**config.mk**
```make
export PLATFORM = ihp-sg13g2
export DESIGN_NAME = chart_sequencer
export DESIGN_NICKNAME = d
export VERILOG_FILES = /design/src/rtl/chart_sequencer.sv
export SDC_FILE = /design/constraint.sdc
export NUM_CORES = 1
export LEC_CHECK = 0
export BUFFER_PORTS_ARGS = -buffer_cell sg13g2_buf_4
export CORE_MARGIN = 22
export CORE_UTILIZATION = 30
export DETAILED_ROUTE_END_ITERATION = 8
export GPL_ROUTABILITY_DRIVEN = 0
export PLACE_DENSITY_LB_ADDON = 0.05
export SLEW_MARGIN = 20
export SYNTH_ARGS = -nofsm -noshare
export SYNTH_HDL_FRONTEND = slang
export SYNTH_SLANG_ARGS = --single-unit
```
**constraint.sdc**
```tcl
create_clock -name clk -period 1.34 [get_ports clk]
set_clock_uncertainty 0.05 [all_clocks]
set_input_delay 0.335 -clock clk [delete_from_list [all_inputs] [get_ports clk]]
set_output_delay 0.335 -clock clk [all_outputs]
set_load 0.01 [all_outputs]
```
**src/rtl/chart_sequencer.sv**
```systemverilog
// chart_sequencer: song-level scheduler for the note lanes.
// Paces chart ROM reads at FRAMES_PER_STEP frames per step, runs the
// idle/count-in/play/pause/drain/done song state machine and drives the
// registered note/valid_note pair for the lane renderer.
module chart_sequencer #(
   parameter int ADDR_W          = 10,
   parameter int CHART_LEN       = 1024,
   parameter int FRAMES_PER_STEP = 8,
   parameter int COUNTDOWN_STEPS = 4,
   parameter int DRAIN_STEPS     = 16
) (
   input  logic              clk,
   input  logic              reset,
   input  logic              frame_tick,
   input  logic              start_n,
   input  logic              pause_n,
   output logic [ADDR_W-1:0] chart_addr,
   input  logic [7:0]        chart_data,
   output logic [7:0]        note,
   output logic              valid_note,
   output logic              playing,
   output logic              paused,
   output logic              song_done
);

   localparam int FC_W     = (FRAMES_PER_STEP > 1) ? $clog2(FRAMES_PER_STEP) : 1;
   localparam int STEP_MAX = (COUNTDOWN_STEPS > DRAIN_STEPS) ? COUNTDOWN_STEPS : DRAIN_STEPS;
   localparam int SC_W     = $clog2(STEP_MAX + 1);

   localparam logic [FC_W-1:0]   FC_LAST   = FC_W'(FRAMES_PER_STEP - 1);
   localparam logic [SC_W-1:0]   CD_LAST   = SC_W'(COUNTDOWN_STEPS - 1);
   localparam logic [SC_W-1:0]   DR_LAST   = SC_W'(DRAIN_STEPS - 1);
   localparam logic [ADDR_W-1:0] ADDR_LAST = ADDR_W'(CHART_LEN - 1);

   typedef enum logic [2:0] {
      S_IDLE, S_COUNTDOWN, S_PLAYING, S_PAUSED, S_DRAIN, S_DONE
   } state_e;

   state_e            state_q, state_d;
   logic [2:0]        start_sr_q, pause_sr_q;
   logic [FC_W-1:0]   frame_cnt_q, frame_cnt_d;
   logic [SC_W-1:0]   step_cnt_q, step_cnt_d;
   logic [ADDR_W-1:0] chart_addr_q, chart_addr_d;
   logic [7:0]        note_q, note_d;
   logic              valid_q, valid_d;

   logic start_evt, pause_evt, boundary, last_entry;

   // [1:0] are the synchronizer pair, [2] remembers the previous level so a
   // held button produces a single falling-edge event
   assign start_evt  = start_sr_q[2] & ~start_sr_q[1];
   assign pause_evt  = pause_sr_q[2] & ~pause_sr_q[1];
   assign boundary   = frame_tick && (frame_cnt_q == FC_LAST);
   assign last_entry = (chart_addr_q == ADDR_LAST);

   // Button synchronizers and edge-detect history, released level is 1
   always_ff @(posedge clk or posedge reset) begin
      if (reset) begin
         start_sr_q <= '1;
         pause_sr_q <= '1;
      end else begin
         start_sr_q <= {start_sr_q[1:0], start_n};
         pause_sr_q <= {pause_sr_q[1:0], pause_n};
      end
   end

   // Song state register
   always_ff @(posedge clk or posedge reset) begin
      if (reset) state_q <= S_IDLE;
      else       state_q <= state_d;
   end

   // Next-state logic; a pause event outranks a boundary in PLAYING
   always_comb begin
      state_d = state_q;
      case (state_q)
         S_IDLE, S_DONE: if (start_evt) state_d = S_COUNTDOWN;
         S_COUNTDOWN:
            if (boundary && step_cnt_q == CD_LAST)
               state_d = (CHART_LEN == 1) ? S_DRAIN : S_PLAYING;
         S_PLAYING:
            if (pause_evt)                    state_d = S_PAUSED;
            else if (boundary && last_entry)  state_d = S_DRAIN;
         S_PAUSED:  if (pause_evt) state_d = S_PLAYING;
         S_DRAIN:   if (boundary && step_cnt_q == DR_LAST) state_d = S_DONE;
         default:   state_d = S_IDLE;
      endcase
   end

   // Status outputs decoded from the current state
   always_comb begin
      playing   = (state_q == S_COUNTDOWN) || (state_q == S_PLAYING) || (state_q == S_DRAIN);
      paused    = (state_q == S_PAUSED);
      song_done = (state_q == S_DONE);
   end

   // Datapath next values: frame/step counters, ROM address, note latch
   always_comb begin
      frame_cnt_d  = frame_cnt_q;
      step_cnt_d   = step_cnt_q;
      chart_addr_d = chart_addr_q;
      note_d       = note_q;
      valid_d      = 1'b0;
      case (state_q)
         S_IDLE, S_DONE: begin
            frame_cnt_d = '0;
            if (start_evt) begin
               step_cnt_d   = '0;
               chart_addr_d = '0;
               note_d       = '0;
            end
         end
         S_COUNTDOWN: begin
            if (frame_tick) frame_cnt_d = boundary ? '0 : frame_cnt_q + 1'b1;
            if (boundary) begin
               if (step_cnt_q == CD_LAST) begin
                  // entry 0 has been on chart_data since the address was cleared
                  note_d       = chart_data;
                  valid_d      = 1'b1;
                  step_cnt_d   = '0;
                  chart_addr_d = last_entry ? chart_addr_q : chart_addr_q + 1'b1;
               end else begin
                  step_cnt_d = step_cnt_q + 1'b1;
               end
            end
         end
         S_PLAYING: begin
            if (!pause_evt) begin
               if (frame_tick) frame_cnt_d = boundary ? '0 : frame_cnt_q + 1'b1;
               if (boundary) begin
                  note_d  = chart_data;
                  valid_d = 1'b1;
                  // the address parks on the last entry, so it never wraps
                  if (last_entry) step_cnt_d   = '0;
                  else            chart_addr_d = chart_addr_q + 1'b1;
               end
            end
         end
         S_DRAIN: begin
            if (frame_tick) frame_cnt_d = boundary ? '0 : frame_cnt_q + 1'b1;
            if (boundary) begin
               if (step_cnt_q == '0) begin
                  note_d  = '0;
                  valid_d = 1'b1;
               end
               step_cnt_d = step_cnt_q + 1'b1;
            end
         end
         default: ;  // PAUSED: everything frozen
      endcase
   end

   // Datapath registers
   always_ff @(posedge clk or posedge reset) begin
      if (reset) begin
         frame_cnt_q  <= '0;
         step_cnt_q   <= '0;
         chart_addr_q <= '0;
         note_q       <= '0;
         valid_q      <= 1'b0;
      end else begin
         frame_cnt_q  <= frame_cnt_d;
         step_cnt_q   <= step_cnt_d;
         chart_addr_q <= chart_addr_d;
         note_q       <= note_d;
         valid_q      <= valid_d;
      end
   end

   assign chart_addr = chart_addr_q;
   assign note       = note_q;
   assign valid_note = valid_q;

endmodule

```
==> impl_results.md, run 1 <==
- Setup violations, final: 6
- Max-fanout violation count: 0
- WL Metal4: ~93 um
- RSZ-0062 raised after global routing: yes
- Top-area cell type share of the netlist area: 0.4682
- Cell Area, Synth: around 3800 um^2
- WP data required: 1.40 ns
- Min-delay src: pause_sr_q[0]
- Grt total ovfl: 0
- Total die area: between 20000 and 25000 um^2
- Register bit total from synthesis: 36
- Vias per cell: 5.684
- Post-synth top cells: dfrbpq_1 (36), nor2_1 (22), o21ai_1 (21)
- Share of post-route cells with drive strength above 1: 0.2834
- Synthesis-to-finish area growth: 41.09%
- Synthesized instance count: 240
- Vias in the first global route: 2175
- H-tree Lvls: 3
- Final WL: roughly 8400 um
- Max Freq: 713.7 MHz
- Routed Antenna Nets: 0
- # diodes: 0
- Mapped Nets: 253
- WL/cell: 22.83 um
- Worst Path Class, Setup: reg -> reg
- CTS Hold Bufs: 0
- Sequential area share after synthesis: 0.4682
- DRT iter0 DRCs: 136
- Design area: 5314 um^2
- Crit-path max FO: 5
- Taps Inserted: 0
- Via count: 2086
- Initial Util: 0.3072
- DRT Pass-1 Iters: 4
- Count of input and output buffers: 34
- WHS Endpoint: pause_sr_q[1]
- CORE AREA: between 10000 and 15000 um^2
- Period minus WS final: 1.401 ns
- Synthesized area per cell: 15.69 um^2
- WHS Path Cells: 0
- CTS tree: done
- Root buf cell: buf_4
- Metal3 wire len: 3569 um
- Reg2Reg Setup Slack: -0.06 ns
- Worst R2R Path Depth: 10
- Row count: 29
- Failing checks: negative setup slack
- Setup WS post-layout: -0.06113 ns
- Max-slew headroom: 0.9162
- Worst R2R Start: state_q[0]
- Most common cell in the netlist: dfrbpq_1
- Core Util, Final: 0.4335
- Crit end category: flip-flop
- Worst slew pin tran: 0.2100 ns
- Inserted Clock Buffers: 9
- Fin. Hold Viols: 0
- Nets: 378
- Max Buffers Root-to-Sink: 2
- Ys Warns: 1
- Status: finished, violations left
- Pre-CTS setup slack: -0.1597 ns
- First-pass GRT wire length: ~13000 um
- Largest area contributor in the netlist: dfrbpq_1
- Drc violations: 0
- Static leakage: 461.2 nW
- Clock Latency Late Sink: 0.23 ns
- Hpwl dp: 6492 um
- GRT Util Overall: 0.04783
- Pins Over Slew Limit: 0
- Clock Sinks: 36
- Reg-to-reg endpoint: chart_addr[5]
- Die Width: 156.1 um
- Max-Cap Viols: 0
- Class of the worst hold path: reg -> reg
- Maximum vdd drop: about 12 mV
- Initial antenna violation count: 0
- Tcrit/Tclk final: 1.046
- Clock Pin Slew Worst Setup and Hold Paths: roughly 0.04 ns
- Final Total Pwr: 5.009 mW
- Placed cell area: between 4000 and 5000 um^2
- Largest net degree at the start of global routing: 9
- Top_reg_cell synth: dfrbpq_1
- CP Data Arrival Time: 1.46 ns
- Fin Setup TNS: -0.1986 ns
- DRT Metal2 WL: 4716 um
- P per Cell Area: 942.6 nW/um^2
- Nature of the critical path startpoint: flip-flop
- Largest cells by area after synthesis: dfrbpq_1 (47%), mux2_1 (5.8%), o21ai_1 (5.1%)
- Chip Height: 156.1 um
- Fillers: 792
- IO Pins: 35
- Synth unique cells: 30
-- report_power, final --
part / internal (mW) / switching [mW]
Sequential: 1.88 / 0.134
Combinational: 1.32 / 1.16
Clock: 0.255 / 0.265
-- routing by layer --
metal   global-route usage  part of all wire
Metal2              0.1241              0.56
Metal3             0.07344              0.43
Metal4                   0             0.011
Metal5                   0                 0
-- through the flow --
stage,hold slack [ns],std cells
global placement,0.1338,339
finish,0.1460,367
floorplan,0.1336,240
CTS,0.1460,360
global route,0.1382,367
detailed placement,0.1342,339
-- placed cells by master, fill, tap and decap left out, types with 13 or more instances in the layout --
cell / n
buf_1: 55
buf_4: 44
dfrbpq_1: 33
buf_2: 22
o21ai_1: 21
inv_1: 20
nor2_1: 17
nand2_1: 14
a21oi_1: 14
and2_1: 13
-- cells by family after synthesis --
group | count (synthesis) | synth area share
flops | 36 | 0.4682
mux | 12 | 0.05781
buf+inv | 25 | 0.04480
compound gates | 51 | 0.1368
simple gates | 114 | 0.2847
xor+xnor | 2 | 0.007707
-- cell type report --
cell class	count	area [um^2]	area share
multi-input cells	179	1950	0.3670
inverters	18	101.6	0.01912
clock buffers	9	130.6	0.02458
clock inverters	4	21.77	0.004097
repair buffers	121	1341	0.2523
flip-flops and latches	36	1769	0.3329
-- worst max-delay path by stage --
stage / startpoint / to / slack [ns] / cells after the start
after floorplan: frame_tick / note[0] / -0.05 / 6
after global placement: frame_tick / chart_addr[2] / -0.15 / 9
after detailed placement: frame_tick / step_cnt_q[1] / -0.16 / 10
after CTS: state_q[1] / playing / -0.06 / 6
after global routing: state_q[0] / chart_addr[5] / -0.13 / 10
final: state_q[0] / chart_addr[5] / -0.06 / 10
-- flip-flops by register name, summed over array words and instances (netlist names) --
| name | cells |
|---|---|
| pause_sr_q | 3 |
| step_cnt_q | 5 |
| note | 8 |
| valid_note | 1 |
| frame_cnt_q | 3 |
| state_q | 3 |
| chart_addr | 10 |
| start_sr_q | 3 |
-- critical path: stages, from the launching register on --
cell	delay [ns]
dfrbpq_2	0.21
buf_1	0.08
nor2b_2	0.08
a221oi_1	0.09
buf_2	0.13
a221oi_1	0.09
buf_2	0.11
buf_1	0.07
buf_2	0.08
nor3_2	0.11
mux2_1	0.18
-- repair_timing --
item | CTS | global route
setup endpoints to repair | 18 | 28
setup buffers | 9 | 7
resized for setup | 22 | 29
pin swaps | 4 | 9
Power figures use the tool's default switching activity.
==> run 2, diff against run 1 <==
==> constraint.sdc (replaced) <==
create_clock -name clk -period 1.6 [get_ports clk]
set_clock_uncertainty 0.05 [all_clocks]
set_input_delay 0.4 -clock clk [delete_from_list [all_inputs] [get_ports clk]]
set_output_delay 0.4 -clock clk [all_outputs]
set_load 0.01 [all_outputs]
==> run 2 against run 1 <==
  * Sequential share of layout area increased by 4.5 points
  * Final cell count down 15%
  * Design area is 12% lower
  * Largest cell class unchanged
  * Highest routed layer unchanged
  * Count of clock-buffer cells in the layout is the same
  * Global-route usage down 0.21 points
  * Largest power group is now registers
  * Critical endpoint is now playing
  * Hold slack better by 0.0011 ns
  * The flow now finishes without violations
  * Total power is 26% lower
==> impl_results.md, run 2 (synthesized netlist as in run 1, its figures left out) <==
- Status: finished clean
- Nets: 324
- Total die area: 24350 um^2
- Share of post-route cells with drive strength above 1: 0.2013
- Final Total Pwr: 3.692 mW
- Max-Cap Viols: 0
- Fin Setup TNS: 0 ns
- DRT iter0 DRCs: around 60
- Max Freq: 665.8 MHz
- Taps Inserted: 0
- Class of the worst hold path: reg -> reg
- IO Pins: 35
- P per Cell Area: about 800 nW/um^2
- Maximum vdd drop: 4.122 mV
- H-tree Lvls: 3
- Clock share of power: 0.118
- Routed Antenna Nets: 0
- WL/cell: 24.89 um
- Count of input and output buffers: 34
- Most frequent cells in the layout: buf_4 (46), dfrbpq_1 (34), nor2_1 (22)
- Fin. Hold Viols: 0
- Most common library cell in the layout ignoring fill and taps: buf_4
- Setup violations, final: 0
- Via count: 1890
- Inserted Clock Buffers: 9
- Period minus WS final: 1.502 ns
- Clock Pin Slew Worst Setup and Hold Paths: ~0.04 ns
- Crit end category: primary output
- Psw: 1.150 mW
- Initial antenna violation count: 0
- Final WL: slightly below 8000 um
- CORE AREA: 12260 um^2
- CP Data Arrival Time: 1.05 ns
- Tcrit/Tclk final: 0.9387
- Net Sw Frac: 0.3116
- Fillers: 795
- Setup WS post-layout: 0.09800 ns
- Root buf cell: buf_4
- Synthesis-to-finish area growth: 24.04%
- WHS Path Cells: 0
- Chip Height: 156.1 um
- Die Width: 156.1 um
- DRT Pass-1 Iters: 4
- Cell internal pwr: 2.541 mW
- GRT Util Overall: 0.04572
- Clock Latency Late Sink: 0.23 ns
- CTS tree: done
- Nature of the critical path startpoint: flip-flop
- Vias in the first global route: 1988
- RSZ-0062 raised after global routing: no
- # diodes: 0
- Pins Over Slew Limit: 0
- First-pass GRT wire length: 12330 um
- Grt Metal4 use: 0
- Drc violations: 0
- Max-slew headroom: 0.8868
- Static leakage: just under 500 nW
- Vias per cell: 6.038
- Worst R2R Path Depth: 8
- Crit-path max FO: 8
- Largest net degree at the start of global routing: 9
- Pre-CTS setup slack: -0.04080 ns
- Gr busiest metal: Metal2
- Hpwl dp: 6083 um
- Row count: 29
- Max Buffers Root-to-Sink: 2
- GRT Metal3 Usage: 0.07475
- Initial Util: 0.3072
- Max-fanout violation count: 0
- Metal2 Usage GRT: 0.1126
- Worst Path Class, Setup: reg -> out
- Grt total ovfl: 0
- WP data required: 1.15 ns
- Worst slew pin tran: about 0.28 ns
- Combinational fraction of design power: 0.416
- WHS: 0.1471 ns
- Clock Sinks: 36
- Seq pwr share: 0.466
- Max reg flops: 10
[run 2: changes by cell type in the layout (fill, tap and decap cells not counted), sizes merged]
cell / change
buf: -54
[run 2: layout make-up]
cell class,count,area (um^2),area share
Sequential cell,36,1767,0.3783
Multi-Input combinational cell,179,1834,0.3926
Clock buffer,9,130.6,0.02796
Clock inverter,4,21.77,0.004660
Timing Repair Buffer,67,818.3,0.1751
Inverter,18,99.79,0.02136
[run 2: power by group through the flow]
stage,Clock (mW),Combinational (mW),Sequential [mW]
detailed placement,0,1.53,1.73
floorplan,0,0.883,1.72
global route,0.493,1.69,1.75
finish,0.435,1.54,1.72
global placement,0,1.54,1.74
CTS,0.457,1.54,1.72
[run 2: worst paths after layout]
path | from | endpoint | slack (ns)
worst min register to register | pause_sr_q[0] | pause_sr_q[1] | 0.15
worst min-delay path | pause_sr_q[0] | pause_sr_q[1] | 0.15
worst max-delay path | state_q[2] | playing | 0.1
min in group asynchronous | reset | valid_note | 0.47
worst max register to register | frame_cnt_q[1] | chart_addr[2] | 0.18
max in group asynchronous | reset | pause_sr_q[2] | 0.74
[run 2: per-stage QoR]
stage	util	instance area, um^2	instances
floorplan	-	3767	240
global placement	0.3672	4502	299
detailed placement	0.3672	4502	299
CTS	0.3802	4661	313
global route	0.3811	4672	313
finish	0.3811	4672	313
[run 2: worst max-delay path: stages, from the launching register on]
cell	delay [ns]
dfrbpq_1	0.26
inv_1	0.17
buf_2	0.13
and2_1	0.08
or2_1	0.11
buf_4	0.08
[run 2: timing repair]
| action | 4_1_cts | 5_1_grt |
|---|---|---|
| setup buffers | 1 | 0 |
| resized for setup | 0 | 4 |
| endpoints found under the setup margin | 1 | 1 |
| hold buffers | 0 | 0 |
| hold endpoints to repair | 0 | 0 |
[run 2: metal layers]
| layer | vias to the layer above | wire length [um] |
|---|---|---|
| Metal1 | 1022 | - |
| Metal2 | 862 | 4147 |
| Metal3 | 6 | 3584 |
| Metal4 | 0 | 59 |
| Metal5 | - | 0 |
==> run 3, diff against run 2 <==
--- a/config.mk
+++ b/config.mk
@@ -6,7 +6,6 @@
 export NUM_CORES = 1
 export LEC_CHECK = 0
 export BUFFER_PORTS_ARGS = -buffer_cell sg13g2_buf_4
-export CORE_MARGIN = 22
 export CORE_UTILIZATION = 30
 export DETAILED_ROUTE_END_ITERATION = 8
 export GPL_ROUTABILITY_DRIVEN = 0
==> constraint.sdc (replaced) <==
create_clock -name clk -period 1.35 [get_ports clk]
set_clock_uncertainty 0.05 [all_clocks]
set_input_delay 0.3375 -clock clk [delete_from_list [all_inputs] [get_ports clk]]
set_output_delay 0.3375 -clock clk [all_outputs]
set_load 0.01 [all_outputs]
==> run 3 against run 2 <==
  * Register-to-register slack worse by 0.17 ns
  * Die area shrank 11%
  * Sequential power increased by 16%
  * Total power grew 28%
  * Count of clock-buffer cells in the layout stayed put
  * First-iteration DRC count increased by 98%
  * Largest cell class unchanged
  * Critical path type is now reg -> reg
  * Hold slack lost 0.00074 ns
  * Highest routed layer unchanged
  * Worst setup slack got worse by 0.092 ns
  * Non-clock buffer count grew 44
  * Combinational power up 42%
  * Via count grew 8.9%
==> impl_results.md, run 3 (synthesized netlist as in run 1, its figures left out) <==
- Status: finished clean
- Via count: slightly above 2000
- Clock Sinks: 36
- Worst R2R Path Depth: 8
- Clock Pin Slew Worst Setup and Hold Paths: about 0.040 ns
- Dpl cells: 332
- WP data required: 1.40 ns
- Cell mode on critical path: buf_2
- Max-slew headroom: 0.9013
- H-tree Lvls: 3
- Most common library cell in the layout ignoring fill and taps: buf_1
- Die Width: 147.1 um
- Worst path depth: 8
- CORE AREA: 12210 um^2
- Max-Cap Viols: 0
- Layout Cells excl Fill: 357
- Reg-to-reg endpoint: chart_addr[1]
- Hpwl dp: 6287 um
- DRT Pass-1 Iters: 4
- CTS tree: done
- Count of input and output buffers: 34
- Drc violations: 0
- P per Cell Area: 924.7 nW/um^2
- WL/cell: 22.82 um
- IO Pins: 35
- Setup violations, final: 0
- Crit-path max FO: 7
- Max reg flops: 10
- Static leakage: about 470 nW
- Max Buffers Root-to-Sink: 2
- Most frequent cells in the layout: buf_1 (52), buf_4 (47), dfrbpq_1 (33)
- Maximum vdd drop: 7.571 mV
- Vias per cell: 5.768
- Routed Antenna Nets: 0
- CP max-delay cell: a221oi_1
- Final Total Pwr: 4.716 mW
- Psw: between 1 and 1.5 mW
- Clock share of power: 0.111
- Share of post-route cells with drive strength above 1: 0.2353
- Critical path launch point: state_q[1]
- Root buf cell: buf_4
- Nature of the critical path startpoint: flip-flop
- Vias in the first global route: 2172
- Taps Inserted: 0
- Synthesis-to-finish area growth: 35.40%
- Clock Latency Late Sink: 0.22 ns
- Total die area: 21620 um^2
- CP delay by family, top: buffers and inverters
- CP max stage delay: roughly 0.23 ns
- Worst Path Class, Setup: reg -> reg
- CP Data Arrival Time: 1.39 ns
- Max Freq: between 700 and 800 MHz
- CP Cell Sequence: nor2b_1, a221oi_1, buf_2, a221oi_1, buf_2, buf_2, nor3_1, o21ai_1
- CTS Hold Bufs: 0
- Initial antenna violation count: 0
- Class of the worst hold path: reg -> reg
- Net Sw Frac: 0.3131
- Chip Height: 147.1 um
- Worst R2R Start: state_q[1]
- Cell internal pwr: 3.239 mW
- Grt total ovfl: 0
- Largest net degree at the start of global routing: 9
- Crit path to: chart_addr[1]
- WL Metal4: 171 um
- Initial Util: 0.3086
- Tcrit/Tclk final: 0.9955
- DRT Metal2 WL: 4398 um
- GRT Util Overall: 0.05378
- Crit end category: flip-flop
- Max-fanout violation count: 0
- Metal3 wire len: 3578 um
- Inserted Clock Buffers: 9
- Period minus WS final: 1.344 ns
- DRT iter0 DRCs: 121
- Final WL: 8148 um
- Seq pwr share: 0.425
- First-pass GRT wire length: 13080 um
- Row count: 29
- Max layer used: Metal4
- Fin. Hold Viols: 0
- Buf/Inv on CP: 3
- Nets: approximately 370
- # diodes: 0
- Pins Over Slew Limit: 0
- Combinational fraction of design power: 0.464
- RSZ-0062 raised after global routing: yes
- Reg2Reg Setup Slack: 0.006 ns
- Worst slew pin tran: 0.2474 ns
-- run 3: worst min-delay path by stage --
stage,end,cells past startpoint,slack [ns],from
floorplan,pause_sr_q[1],0,0.13,pause_sr_q[0]
global placement,pause_sr_q[1],0,0.13,pause_sr_q[0]
detailed placement,pause_sr_q[1],0,0.14,pause_sr_q[0]
CTS,start_sr_q[1],0,0.15,start_sr_q[0]
global route,start_sr_q[0],2,0.15,start_n
finish,start_sr_q[1],0,0.15,start_sr_q[0]
-- run 3: what timing repair did --
action,in CTS,in global routing
endpoints found under the hold margin,0,0
gates resized for setup,13,10
pin swaps,2,8
setup buffers,5,8
setup endpoints to repair,14,32
-- run 3: per-layer routing --
layer,up-vias,track usage
Metal4,0,0
Metal5,-,0
Metal2,924,0.1310
Metal3,24,0.08890
Metal1,1111,-
-- run 3: area by class of cell --
| type | count | area (um^2) |
|---|---|---|
| fill | 785 | 7107 |
| multi-input combinational | 179 | 1871 |
| sequential | 36 | 1769 |
| timing repair buffer | 111 | 1207 |
| clock buffer | 9 | 130.6 |
| inverter | 18 | 101.6 |
| clock inverter | 4 | 21.77 |
-- run 3: power by group through the flow --
stage	Sequential [mW]	Combinational [mW]	Clock, mW
floorplan	2.04	1.06	0
global placement	2.01	2.01	0
detailed placement	2.01	1.98	0
CTS	2.01	2.10	0.550
global route	2.04	2.43	0.596
finish	2.00	2.19	0.522
-- run 3: per-stage QoR --
step	instance area, um^2	hold slack, ns	utilization	setup slack (ns)	setup TNS [ns]
after floorplan	3779	0.1336	-	-0.04383	-0.3506
after global placement	4761	0.1340	0.3900	-0.1005	-1.564
after detailed placement	4761	0.1407	0.3900	-0.1191	-1.851
after CTS	5004	0.1517	0.4099	0.00002676	0
after global routing	5100	0.1507	0.4178	-0.07163	-0.5277
final	5100	0.1463	0.4178	0.006066	0
